[config.mk]
export PLATFORM = ihp-sg13g2
export DESIGN_NAME = pm_readout_seq_flat
export DESIGN_NICKNAME = d
export VERILOG_FILES = /design/src/rtl/pm_readout_seq_if.sv /design/src/rtl/pm_readout_seq.sv /design/src/flat_wrapper.sv
export SDC_FILE = /design/constraint.sdc
export NUM_CORES = 1
export LEC_CHECK = 0
export BUFFER_PORTS_ARGS = -buffer_cell sg13g2_buf_2
export CORE_MARGIN = 35
export CORE_UTILIZATION = 55
export CTS_CLUSTER_SIZE = 5
export DETAILED_ROUTE_END_ITERATION = 8
export PLACE_DENSITY = 0.9
export SYNTH_ARGS = -nofsm -noshare
export SYNTH_HDL_FRONTEND = slang
export SYNTH_SLANG_ARGS = --single-unit
[constraint.sdc]
create_clock -name clk -period 8.3 [get_ports clk]
set_input_delay 0.415 -clock clk [delete_from_list [all_inputs] [get_ports clk]]
set_output_delay 0.415 -clock clk [all_outputs]
set_load 0.05 [all_outputs]
[src/rtl/pm_readout_seq_if.sv]
// pm_readout_seq_if
//   Bundles the sweep control, configuration, analog-core and result
//   signals of the phase-monitor readout sequencer.
//
//   Result handshake: result_valid is raised by the sequencer with
//   result_idx/result_data held stable until a cycle in which both
//   result_valid and result_ready are high; that clock edge is the
//   transfer. result_valid never depends combinationally on result_ready.
//
//   master : sweep requester / analog-core side (drives start, abort,
//            configuration, pm_out, result_ready)
//   slave  : the sequencer (drives en_pm, busy, done and the result)
interface pm_readout_seq_if #(
    parameter int Nti = 16,
    parameter int Npm = 20
);
    localparam int IDX_W = (Nti > 1) ? $clog2(Nti) : 1;

    logic                 start;
    logic                 abort;
    logic [Nti-1:0]       slice_mask;
    logic [7:0]           settle_cycles;
    logic [2:0]           n_avg_log2;
    logic [Npm-1:0]       pm_out [Nti-1:0];
    logic [Nti-1:0]       en_pm;
    logic                 busy;
    logic                 done;
    logic                 result_valid;
    logic                 result_ready;
    logic [IDX_W-1:0]     result_idx;
    logic [Npm-1:0]       result_data;

    modport master (
        output start, abort, slice_mask, settle_cycles, n_avg_log2, pm_out,
               result_ready,
        input  en_pm, busy, done, result_valid, result_idx, result_data
    );

    modport slave (
        input  start, abort, slice_mask, settle_cycles, n_avg_log2, pm_out,
               result_ready,
        output en_pm, busy, done, result_valid, result_idx, result_data
    );
endinterface

[src/rtl/pm_readout_seq.sv]
// pm_readout_seq
//   Sweeps the phase monitor across the selected ADC slices. For each set
//   bit of the latched slice mask (lowest index first) it enables the
//   slice's phase monitor, waits a settle time, averages 2^n samples of
//   pm_out for that slice and presents the average as a result.
//
// Ports
//   clk          : clock, rising edge
//   rst          : asynchronous active-high reset
//   sweep        : pm_readout_seq_if.slave (start/abort, configuration,
//                  pm_out, en_pm, busy, done, result handshake)
//   dbg_state_o  : current FSM state (0 IDLE, 1 SETTLE, 2 ACCUM, 3 RESULT)
module pm_readout_seq #(
    parameter int Nti = 16,
    parameter int Npm = 20
) (
    input  logic             clk,
    input  logic             rst,
    pm_readout_seq_if.slave  sweep,
    output logic [1:0]       dbg_state_o
);
    localparam int IDX_W = (Nti > 1) ? $clog2(Nti) : 1;
    // 7 guard bits: up to 128 full-scale samples cannot overflow.
    localparam int ACC_W = Npm + 7;
    localparam logic [Nti-1:0] ONE_HOT0 = Nti'(1);

    typedef enum logic [1:0] {
        IDLE   = 2'd0,
        SETTLE = 2'd1,
        ACCUM  = 2'd2,
        RESULT = 2'd3
    } state_t;

    state_t             state_q;
    logic [IDX_W-1:0]   idx_q;
    logic [Nti-1:0]     mask_q;
    logic [7:0]         settle_q;
    logic [2:0]         navg_q;
    logic [7:0]         cnt_q;
    logic [ACC_W-1:0]   acc_q;
    logic [Nti-1:0]     en_pm_q;
    logic               busy_q;
    logic               done_q;
    logic               result_valid_q;
    logic [IDX_W-1:0]   result_idx_q;
    logic [Npm-1:0]     result_data_q;

    logic               first_found_d;
    logic [IDX_W-1:0]   first_idx_d;
    logic               next_found_d;
    logic [IDX_W-1:0]   next_idx_d;
    logic [ACC_W-1:0]   acc_d;
    logic [7:0]         start_settle_d;
    logic [7:0]         next_settle_d;
    logic [7:0]         accum_cnt_d;

    // Lowest set bit of the incoming mask (used at start) and the lowest
    // set bit of the latched mask strictly above the current slice.
    // Scanning downwards lets the lowest match overwrite higher ones.
    always_comb begin
        first_found_d = 1'b0;
        first_idx_d   = '0;
        next_found_d  = 1'b0;
        next_idx_d    = '0;
        for (int i = Nti - 1; i >= 0; i--) begin
            if (sweep.slice_mask[i]) begin
                first_found_d = 1'b1;
                first_idx_d   = IDX_W'(i);
            end
            if (mask_q[i] && (i > int'(idx_q))) begin
                next_found_d = 1'b1;
                next_idx_d   = IDX_W'(i);
            end
        end
    end

    assign acc_d = acc_q + ACC_W'(sweep.pm_out[idx_q]);

    // Counters hold "cycles remaining minus one"; a settle of 0 behaves as 1.
    assign start_settle_d = (sweep.settle_cycles == 8'd0) ? 8'd0
                                                          : sweep.settle_cycles - 8'd1;
    assign next_settle_d  = (settle_q == 8'd0) ? 8'd0 : settle_q - 8'd1;
    assign accum_cnt_d    = (8'd1 << navg_q) - 8'd1;

    always_ff @(posedge clk or posedge rst) begin
        if (rst) begin
            state_q        <= IDLE;
            idx_q          <= '0;
            mask_q         <= '0;
            settle_q       <= '0;
            navg_q         <= '0;
            cnt_q          <= '0;
            acc_q          <= '0;
            en_pm_q        <= '0;
            busy_q         <= 1'b0;
            done_q         <= 1'b0;
            result_valid_q <= 1'b0;
            result_idx_q   <= '0;
            result_data_q  <= '0;
        end else begin
            done_q <= 1'b0;
            if (sweep.abort) begin
                // Abort wins over start; in IDLE it changes nothing.
                if (state_q != IDLE) begin
                    state_q        <= IDLE;
                    en_pm_q        <= '0;
                    busy_q         <= 1'b0;
                    result_valid_q <= 1'b0;
                end
            end else begin
                unique case (state_q)
                    IDLE: begin
                        if (sweep.start) begin
                            mask_q   <= sweep.slice_mask;
                            settle_q <= sweep.settle_cycles;
                            navg_q   <= sweep.n_avg_log2;
                            if (first_found_d) begin
                                state_q <= SETTLE;
                                idx_q   <= first_idx_d;
                                en_pm_q <= ONE_HOT0 << first_idx_d;
                                busy_q  <= 1'b1;
                                cnt_q   <= start_settle_d;
                            end else begin
                                // Empty sweep completes immediately.
                                done_q <= 1'b1;
                            end
                        end
                    end
                    SETTLE: begin
                        if (cnt_q == 8'd0) begin
                            state_q <= ACCUM;
                            acc_q   <= '0;
                            cnt_q   <= accum_cnt_d;
                        end else begin
                            cnt_q <= cnt_q - 8'd1;
                        end
                    end
                    ACCUM: begin
                        acc_q <= acc_d;
                        if (cnt_q == 8'd0) begin
                            state_q        <= RESULT;
                            en_pm_q        <= '0;
                            result_valid_q <= 1'b1;
                            result_idx_q   <= idx_q;
                            result_data_q  <= Npm'(acc_d >> navg_q);
                        end else begin
                            cnt_q <= cnt_q - 8'd1;
                        end
                    end
                    RESULT: begin
                        if (sweep.result_ready) begin
                            result_valid_q <= 1'b0;
                            if (next_found_d) begin
                                state_q <= SETTLE;
                                idx_q   <= next_idx_d;
                                en_pm_q <= ONE_HOT0 << next_idx_d;
                                cnt_q   <= next_settle_d;
                            end else begin
                                state_q <= IDLE;
                                busy_q  <= 1'b0;
                                done_q  <= 1'b1;
                            end
                        end
                    end
                    default: state_q <= IDLE;
                endcase
            end
        end
    end

    assign sweep.en_pm        = en_pm_q;
    assign sweep.busy         = busy_q;
    assign sweep.done         = done_q;
    assign sweep.result_valid = result_valid_q;
    assign sweep.result_idx   = result_idx_q;
    assign sweep.result_data  = result_data_q;
    assign dbg_state_o        = state_q;
endmodule

[src/flat_wrapper.sv]
// flat-port wrapper written by rule: the top's interface ports become plain ports
module pm_readout_seq_flat 
#(
    parameter int Nti = 16,
    parameter int Npm = 20
)
  (clk, rst, dbg_state_o, sweep_start, sweep_abort, sweep_slice_mask, sweep_settle_cycles, sweep_n_avg_log2, sweep_pm_out, sweep_result_ready, sweep_en_pm, sweep_busy, sweep_done, sweep_result_valid, sweep_result_idx, sweep_result_data);
  pm_readout_seq_if #(.Nti(Nti), .Npm(Npm)) sweep_i ();
  input  logic clk;
  input  logic rst;
  output logic [1:0] dbg_state_o;
  input wire logic [$bits(sweep_i.start)-1:0] sweep_start;
  input wire logic [$bits(sweep_i.abort)-1:0] sweep_abort;
  input wire logic [$bits(sweep_i.slice_mask)-1:0] sweep_slice_mask;
  input wire logic [$bits(sweep_i.settle_cycles)-1:0] sweep_settle_cycles;
  input wire logic [$bits(sweep_i.n_avg_log2)-1:0] sweep_n_avg_log2;
  input wire logic [$bits(sweep_i.pm_out)-1:0] sweep_pm_out;
  input wire logic [$bits(sweep_i.result_ready)-1:0] sweep_result_ready;
  output wire logic [$bits(sweep_i.en_pm)-1:0] sweep_en_pm;
  output wire logic [$bits(sweep_i.busy)-1:0] sweep_busy;
  output wire logic [$bits(sweep_i.done)-1:0] sweep_done;
  output wire logic [$bits(sweep_i.result_valid)-1:0] sweep_result_valid;
  output wire logic [$bits(sweep_i.result_idx)-1:0] sweep_result_idx;
  output wire logic [$bits(sweep_i.result_data)-1:0] sweep_result_data;
  assign sweep_i.start = sweep_start;
  assign sweep_i.abort = sweep_abort;
  assign sweep_i.slice_mask = sweep_slice_mask;
  assign sweep_i.settle_cycles = sweep_settle_cycles;
  assign sweep_i.n_avg_log2 = sweep_n_avg_log2;
  assign sweep_i.pm_out = {>>{sweep_pm_out}};
  assign sweep_i.result_ready = sweep_result_ready;
  assign sweep_en_pm = sweep_i.en_pm;
  assign sweep_busy = sweep_i.busy;
  assign sweep_done = sweep_i.done;
  assign sweep_result_valid = sweep_i.result_valid;
  assign sweep_result_idx = sweep_i.result_idx;
  assign sweep_result_data = sweep_i.result_data;
  pm_readout_seq #(.Nti(Nti), .Npm(Npm)) u_core (.clk(clk), .rst(rst), .sweep(sweep_i), .dbg_state_o(dbg_state_o));
endmodule
==> results.toml, run 1 <==
[timing]
rsz0062_at_grt = "false"
setup_viol = 0
relSlewSlack = 0.786
clock.fmax_mhz = 215
skew_ns = 0.00855
maxSlewViolCount = 0
finalCritPeriodShare = 0.561
hold_viol = 0
fin_crit_ns = 4.66
worst_pin_slew_ns = 0.536
drv_fanout = 1
tns_ns = 0

[cells_and_area]
drive_above_1_share = 0.256
insertedDiodeCount = 0
design_area_um2 = 23400
area_growth_pct = 18.0
multi_input_area_um2 = 12500
nNetsFinal = 2010
fillers = 1658
seqCellArea_um2 = 5390
fin_cells = 1658

[pwr]
seqPwrFrac = 0.368
peakVddDrop_uv = 2460
p_int_mw = 1.55
p_total_mw = 2.26
p_switching_mw = 0.707
p_leak_nw = 912
pwr_density_cell_nw_per_um2 = 96.7
pwr-share-clk = 0.194
pwr-share-comb = 0.438
p_sw_frac = 0.313

[logic_synthesis]
netlist_area_um2 = 19800
ys.flop_type = "dfrbpq_1"
synthTopCellsByCount = "o21ai_1, nand2_1, dfrbpq_1"
synth_compound_area_frac = 0.146
yosysMostFrequentCell = "o21ai_1"
synth_fp_nets = 1635
ys_top_cells_by_area = "dfrbpq_1, mux4_1, o21ai_1"
ys.warnings.count = 1
synth_comb_area_leader = "multiplexers"
synthMuxAreaShare = 0.244
ys_seq_elements = 110
synth-simple-area-share = 0.207
syn_area_per_cell_um2 = 15.4
yosysSeqAreaShare = 0.272
netlist.area_leader.share = 0.272
synth_xor_area_frac = 0.0352
yosysUniqueCellTypes = 38
syn_inst = 1283
synth_area_leader_cell = "dfrbpq_1"

[clocking]
hold_buffers = 0
clkTransAtPathRegs_ns = 0.03
cts_tree = "done"
numClockSinks = 110
htree_num_levels = 4
cts_setup_buffers = 0
clockRootBuffer = "buf_8"
cts_buffer_depth = 2
cts-resized-gates = 0
clk_latency_ns = 0.30
cts_buffers = 17

[route]
dr.pass1.iters = 6
topRoutingLayerUsed = "Metal5"
wl_per_cell_um = 39.9
antenna_left = 0
dr.first_iter.drc_count = 1211
metal2Wirelength_um = 32000
wirelength_um = 66200
via_per_inst = 7.22
wl_metal3_um = 27900
vias = 11977
metal4_length_um = 6090
drc = 0

[critical_path]
critical_path_class = "reg2reg"
required_ns = 8.47
critical_path.startpoint_type = "register"
arrival_ns = 4.83
cp_max_fo = 8
startpoint = "u_core.idx_q[0]$_DFFE_PP0P_"
cp_top_family = "buffers and inverters"
slowest_delay_ns = 0.48
path_cells = "buf_1 -> buf_1 -> buf_1 -> buf_1 -> buf_1 -> buf_1 -> mux4_1 -> mux4_1 -> nor3_1 -> nor2_1 -> and4_1 -> a221oi_1 -> nor3_1 -> xnor2_1 -> a21oi_1 -> a221oi_1 -> nand3_1 -> a22oi_1"
r2r-start = "u_core.idx_q[0]$_DFFE_PP0P_"
crit_path_frequent_cell = "buf_1"
cp-end-kind = "register"
crit_buf_inv = 6
endpoint = "u_core.sweep.result_data[10]$_DFFE_PP0P_"
worstRegToRegCells = 18
r2r-end = "u_core.sweep.result_data[10]$_DFFE_PP0P_"
crit_cells = 18
cp_slowest_cell = "nor3_1"
worst-r2r-setup-slack_ns = 3.64

[placement]
routabilityCongestion = 0.738
placed_area_um2 = 22600
port_buffers = 396
dp_hpwl_um = 57600
dp.cells = 1639

[global_route]
antenna_found_initial = 0
grt_pass1_vias = 11421
grt_start_max_net_pins = 17
grt_usage = 0.123
grt_overflow = 0
grt_pass1_wl_um = 93200

[floorplan]
start_util = 0.564
core_um2 = 35100
dieWidth_um = 260
n_tap_cell = 0
fp-row-count = 49
dieArea_um2 = 67400
die_y_um = 260
ios = 397

[worst_hold_path]
hp-class = "reg2reg"

[status]
violations = "fanout limit"
run_status = "finished with violations"

[run]
cap_violations = 0
-- routing by layer --
layer,vias to the layer above,GRT usage
Metal5,-,0.000904
Metal4,20,0.0186
Metal3,721,0.184
Metal2,5699,0.303
Metal1,5537,-
-- flip-flops by register name (all words and copies together), names as in the netlist, 4 cells and up --
register / count
u_core.acc_q: 27
u_core.sweep.result_data: 20
u_core.sweep.en_pm: 16
u_core.mask_q: 15
u_core.cnt_q: 8
u_core.settle_q: 8
u_core.idx_q: 4
u_core.sweep.result_idx: 4
-- worst min-delay path by stage --
stage                                            start  depth (start not counted)  slack, ns                                  to
global route                       sweep_n_avg_log2[2]                          2       0.28        u_core.navg_q[2]$_DFFE_PP0P_
global placement    u_core.sweep.en_pm[11]$_DFFE_PP0P_                          2       0.27  u_core.sweep.en_pm[11]$_DFFE_PP0P_
CTS                  u_core.sweep.en_pm[1]$_DFFE_PP0P_                          2       0.28   u_core.sweep.en_pm[1]$_DFFE_PP0P_
detailed placement   u_core.sweep.en_pm[1]$_DFFE_PP0P_                          2       0.27   u_core.sweep.en_pm[1]$_DFFE_PP0P_
finish               u_core.sweep.en_pm[1]$_DFFE_PP0P_                          2       0.28   u_core.sweep.en_pm[1]$_DFFE_PP0P_
floorplan                  u_core.acc_q[5]$_DFFE_PP0P_                          2       0.26         u_core.acc_q[5]$_DFFE_PP0P_
-- power by group through the flow --
stage | sequential (mW) | clock (mW) | combinational, mW
2_1_floorplan | 0.830 | 0 | 0.800
3_3_place_gp | 0.835 | 0 | 0.926
3_5_place_dp | 0.838 | 0 | 0.961
4_1_cts | 0.832 | 0.441 | 0.969
5_1_grt | 0.838 | 0.459 | 1.06
6_report | 0.832 | 0.438 | 0.988
-- worst min-delay path, delay by kind of cell (launching register included) --
family           cells  cell delay [ns]
flip-flops           1             0.17
AO/OA/AOI/OAI        1             0.04
AND/OR/NAND/NOR      1             0.04
-- kinds of logic (layout without fill, tap and decap cells) --
kind of cell / after synthesis / count (layout)
compound gates: 288 / 288
xor+xnor: 48 / 48
simple gates: 471 / 471
buf+inv: 204 / 579
mux: 162 / 162
flops: 110 / 110
-- per-stage QoR --
step	util	setup WS, ns	hold WS [ns]
floorplan	-	5.55	0.263
global placement	0.644	3.97	0.271
detailed placement	0.644	3.77	0.275
CTS	0.665	3.75	0.284
global route	0.665	3.43	0.277
finish	0.665	3.64	0.283
-- cells in the final DEF, fill, tap and decap left out, drive strengths merged --
cell,instances
nand4,22
nand3b,6
nor2,87
mux2,67
and2,29
or2,17
and4,4
nor2b,28
or4,6
nor4,18
buf,528
or3,5
a21oi,62
o21ai,155
a22oi,23
xor2,14
nand3,36
inv,51
nand2,141
mux4,95
xnor2,34
a21o,23
and3,7
dfrbpq,110
nand2b,31
a221oi,25
nor3,34
-- layout make-up --
class / count / share of cell area
multi-input combinational: 969 / 0.535
clock inverter: 2 / 0.000466
inverter: 49 / 0.0118
clock buffer: 17 / 0.0321
sequential: 110 / 0.231
timing repair buffer: 511 / 0.190
(Power assumes the default switching activity.)
==> run 2: changes to the inputs <==
- CORE_UTILIZATION: 55 -> 49
- PLACE_DENSITY: 0.9 -> 0.85
- clock period: 8.3 -> 4.2 ns (I/O delays scaled with it)
==> run 2 against run 1 <==
  * The run still ends with fanout limit unresolved
  * Clock-buffer cell count stayed put
  * Die area is 8.9% higher
  * First-iteration DRC count down 13%
  * Cell area increased by 0.23%
  * Final cell count grew 0.30%
  * Sequential power is 98% higher
  * Global-route usage decreased by 1.3 points
  * Highest routed layer unchanged
  * Critical path depth is 1 lower
  * Utilization is 7.2 points lower
  * Non-clock buffer count up 5
  * Clock power rose by 99%
==> results.toml, run 2 (synthesized netlist as in run 1, its figures left out) <==
[status]
run_status = "finished with violations"
violations = "fanout limit"

[global_route]
grt_usage = 0.110
grt_pass1_wl_um = 89800
grt_pass1_vias = 11237
antenna_found_initial = 0
grt_overflow = 0
grt_start_max_net_pins = 17

[clocking]
hold_buffers = 0
clockRootBuffer = "buf_8"
cts_tree = "done"
clk_latency_ns = 0.31
clkTransAtPathRegs_ns = 0.03
cts_buffer_depth = 2
cts_buffers = 17
cts-resized-gates = 0
htree_num_levels = 4
cts_setup_buffers = 0
numClockSinks = 110

[pwr]
peakVddDrop_uv = 2880
p_leak_nw = 1160
p_int_mw = 3.07
pwr-share-clk = 0.195
p_total_mw = 4.46
pwr_density_cell_nw_per_um2 = 190
seqPwrFrac = 0.370
pwr-share-comb = 0.435
p_sw_frac = 0.312
p_switching_mw = 1.39

[cells_and_area]
multi_input_area_um2 = 12500
drive_above_1_share = 0.259
nNetsFinal = 2015
insertedDiodeCount = 0
final_common_cell = "buf_2"
design_area_um2 = 23400
largest_register_ffs = 27
fillers = 2065
seqCellArea_um2 = 5390
final_cell_mix = "buf_2, o21ai_1, nand2_1"
area_growth_pct = 18.3
top_register = "u_core.acc_q"

[critical_path]
critical_path_class = "reg2reg"
worst-r2r-setup-slack_ns = 0.34
critical_path.startpoint_type = "register"
cp_max_fo = 8
cp-end-kind = "register"
required_ns = 4.37
arrival_ns = 4.03

[timing]
fin_crit_ns = 3.86
worst_pin_slew_ns = 0.512
rsz0062_at_grt = "false"
maxSlewViolCount = 0
hold_viol = 0
skew_ns = 0.00889
tns_ns = 0
relSlewSlack = 0.796
drv_fanout = 1
finalCritPeriodShare = 0.918
setup_viol = 0
clock.fmax_mhz = 259

[run]
cap_violations = 0

[floorplan]
dieArea_um2 = 73400
start_util = 0.502
fp-row-count = 52
n_tap_cell = 0
ios = 397
dieWidth_um = 271
die_y_um = 271
core_um2 = 39400

[route]
metal2Wirelength_um = 30900
drc = 0
dr.pass1.iters = 4
antenna_left = 0
metal4_length_um = 5080
via_per_inst = 7.05
dr.first_iter.drc_count = 1055
wirelength_um = 63500
wl_per_cell_um = 38.2
wl_metal3_um = 27200
vias = 11725

[placement]
dp_hpwl_um = 55400
routabilityCongestion = 0.710
port_buffers = 396
placed_area_um2 = 22700

[worst_hold_path]
hp-class = "in2reg"
run 2: changes by cell type in the layout (fill, tap and decap cells not counted), sizes merged:
cell and delta:
buf +5
run 2: per-stage QoR:
| stage | instances | worst slack (ns) | hold WS [ns] | utilization |
|---|---|---|---|---|
| 3_5_place_dp | 1644 | 0.426 | 0.276 | 0.574 |
| 3_3_place_gp | 1644 | 0.619 | 0.270 | 0.574 |
| 2_1_floorplan | 1283 | 1.53 | 0.263 | - |
| 6_report | 1663 | 0.344 | 0.0970 | 0.594 |
| 5_1_grt | 1663 | 0.114 | 0.0662 | 0.594 |
| 4_1_cts | 1663 | 0.429 | 0.0711 | 0.594 |
run 2: path summary, 6_finish.rpt:
path / start / endpoint / cells after the start
max: u_core.idx_q[1]$_DFFE_PP0P_ / u_core.sweep.result_data[13]$_DFFE_PP0P_ / 17
max reg2reg: u_core.idx_q[1]$_DFFE_PP0P_ / u_core.sweep.result_data[13]$_DFFE_PP0P_ / 17
max in group asynchronous: rst / u_core.acc_q[26]$_DFFE_PP0P_ / 7
min: sweep_n_avg_log2[2] / u_core.navg_q[2]$_DFFE_PP0P_ / 2
min reg2reg: u_core.sweep.result_data[8]$_DFFE_PP0P_ / u_core.sweep.result_data[8]$_DFFE_PP0P_ / 2
min in group asynchronous: rst / u_core.settle_q[2]$_DFFE_PP0P_ / 2
run 2: cell type report:
type | count | share of cell area
sequential | 110 | 0.230
clock inverter | 2 | 0.000465
timing repair buffer | 516 | 0.191
multi-input combinational | 969 | 0.534
clock buffer | 17 | 0.0320
inverter | 49 | 0.0118
run 2: metal layers:
layer / part of all wire / vias up / track usage
Metal4: 0.080 / 22 / 0.00963
Metal1: - / 5546 / -
Metal5: 0.0048 / - / 0.00155
Metal2: 0.49 / 5548 / 0.271
Metal3: 0.43 / 609 / 0.168
run 2: power by group through the flow:
| stage | Clock [mW] | Combinational [mW] | Sequential (mW) |
|---|---|---|---|
| after global placement | 0 | 1.84 | 1.65 |
| after global routing | 0.919 | 2.08 | 1.66 |
| final | 0.871 | 1.94 | 1.65 |
| after detailed placement | 0 | 1.90 | 1.66 |
| after CTS | 0.882 | 1.91 | 1.65 |
| after floorplan | 0 | 1.58 | 1.64 |
run 2: worst max-delay path, cell delays in order (launching register included):
cell	delay, ns
dfrbpq_1	0.26
buf_1	0.21
buf_1	0.24
buf_1	0.17
mux4_1	0.25
a22oi_1	0.19
a21oi_2	0.15
a21oi_1	0.11
and2_1	0.12
nand4_1	0.28
a21o_1	0.27
a221oi_1	0.40
nor4_1	0.16
nor4_2	0.26
xnor2_1	0.21
mux4_1	0.24
mux2_1	0.12
o21ai_1	0.08
==> run 3: changes to the inputs <==
- CORE_UTILIZATION: 49 -> 55
- PLACE_DENSITY: 0.85 -> 0.9
- clock period: 4.2 -> 4.9 ns (I/O delays scaled with it)
==> run 3 against run 2 <==
  * The flow still finishes with violations (fanout limit)
  * Cell area barely moved
  * Clock skew fell by 0.0028 ns
  * First-iteration DRC count increased by 16%
  * Final cell count is the same
  * Die area is 8.2% lower
  * Via count up 1.9%
  * Routed wire length is 3.5% higher
  * Sequential power is 15% lower
  * Utilization rose by 7.3 points
  * Register-to-register slack better by 0.62 ns
  * Critical path depth unchanged
  * Clock-buffer cell count did not move
==> results.toml, run 3 (synthesized netlist as in run 1, its figures left out) <==
[status]
violations = "fanout limit"
run_status = "finished with violations"

[cells_and_area]
final_common_cell = "buf_2"
largest_register_ffs = 27
insertedDiodeCount = 0
final_cell_mix = "buf_2, o21ai_1, nand2_1"
seqCellArea_um2 = 5390
top_register = "u_core.acc_q"
area_growth_pct = 18.2
fillers = 1624
multi_input_area_um2 = 12500
nNetsFinal = 2015
finish.utilization = 0.666
fin_cells = 1663
design_area_um2 = 23400
drive_above_1_share = 0.257

[critical_path]
r2r-start = "u_core.idx_q[0]$_DFFE_PP0P_"
required_ns = 5.07
critical_path.startpoint_type = "register"
arrival_ns = 4.11
cp_max_fo = 8
critical_path_class = "reg2reg"
startpoint = "u_core.idx_q[0]$_DFFE_PP0P_"
worstRegToRegCells = 17
cp-end-kind = "register"

[global_route]
grt_usage = 0.122
grt_pass1_wl_um = 92500
grt_start_max_net_pins = 17
antenna_found_initial = 0
grt_overflow = 0
grt_pass1_vias = 11304

[timing]
fin_crit_ns = 3.93
relSlewSlack = 0.806
tns_ns = 0
maxSlewViolCount = 0
drv_fanout = 1
worst_pin_slew_ns = 0.487
clock.fmax_mhz = 254
hold_viol = 0
finalCritPeriodShare = 0.803
skew_ns = 0.00611
rsz0062_at_grt = "false"
setup_viol = 0

[route]
wl_metal3_um = 27700
dr.pass1.iters = 4
drc = 0
metal4_length_um = 6050
dr.first_iter.drc_count = 1223
wirelength_um = 65700
antenna_left = 0
wl_per_cell_um = 39.5
metal2Wirelength_um = 31600
via_per_inst = 7.18
vias = 11944

[placement]
placed_area_um2 = 22600
dp.cells = 1644
routabilityCongestion = 0.732
port_buffers = 396
dp_hpwl_um = 57600

[pwr]
pwr-share-comb = 0.436
p_leak_nw = 915
pwr-share-clk = 0.194
seqPwrFrac = 0.369
pwr_density_cell_nw_per_um2 = 163
p_int_mw = 2.63
p_switching_mw = 1.19
peakVddDrop_uv = 5030
p_sw_frac = 0.312

[floorplan]
n_tap_cell = 0
die_y_um = 260
core_um2 = 35100
dieWidth_um = 260
fp-row-count = 49
dieArea_um2 = 67400
start_util = 0.564
ios = 397

[worst_hold_path]
hp-class = "in2reg"
min_path_cells = 2
min_from = "sweep_abort"

[clocking]
clkTransAtPathRegs_ns = 0.03
hold_buffers = 0
cts_setup_buffers = 0
htree_num_levels = 4
cts_tree = "done"
numClockSinks = 110
cts_buffers = 17
cts_buffer_depth = 2
clockRootBuffer = "buf_8"
cts-resized-gates = 0
clk_latency_ns = 0.30

[run]
cap_violations = 0
## run 3: cell type report
cell class                      count  share of cell area
Inverter                           49              0.0118
Timing Repair Buffer              516               0.191
Clock buffer                       17              0.0320
Multi-Input combinational cell    969               0.535
Clock inverter                      2            0.000465
Sequential cell                   110               0.230
## run 3: worst paths after layout
kind / to / slack (ns)
hold / removal: u_core.sweep.done$_DFF_PP0_ / 0.08
max in group asynchronous: u_core.acc_q[12]$_DFFE_PP0P_ / 3.65
setup reg to reg: u_core.sweep.result_data[10]$_DFFE_PP0P_ / 0.97
min in group asynchronous: u_core.sweep.done$_DFF_PP0_ / 0.19
hold reg to reg: u_core.sweep.en_pm[1]$_DFFE_PP0P_ / 0.28
setup / recovery: u_core.sweep.result_data[10]$_DFFE_PP0P_ / 0.97
## run 3: power by group through the flow
stage                     Clock (mW)  Combinational, mW  Sequential [mW]
after CTS                      0.753               1.64             1.41
after detailed placement           0               1.63             1.42
after global placement             0               1.57             1.42
after floorplan                    0               1.35             1.41
final                          0.743               1.67             1.41
after global routing           0.783               1.79             1.42
## run 3: layer usage
metal   up-vias  part of all wire  global-route usage
Metal1     5538                 -                   -
Metal2     5582              0.48               0.302
Metal3      808              0.42               0.185
Metal4       16             0.092              0.0122
Metal5        -            0.0042             0.00116
## run 3: metrics by stage
step | total power, mW | setup WS [ns] | hold WS (ns)
2_1_floorplan | 2.76 | 2.23 | 0.263
3_3_place_gp | 2.99 | 1.20 | 0.271
3_5_place_dp | 3.05 | 1.05 | 0.277
4_1_cts | 3.80 | 1.04 | 0.0530
5_1_grt | 3.99 | 0.714 | 0.0461
6_report | 3.82 | 0.967 | 0.0775
## run 3: critical path, cell delays in order (launching register included)
cell and delay [ns]:
dfrbpq_1 0.27, buf_2 0.23, buf_2 0.22, buf_1 0.31
buf_1 0.32, mux4_1 0.29, mux4_1 0.27, nor2_1 0.17
nor3_1 0.09, nand2b_1 0.11, a21o_1 0.12, a221oi_1 0.36
nor3_1 0.27, o21ai_1 0.25, a21oi_2 0.12, a221oi_1 0.19
nand3_1 0.12, a22oi_1 0.09
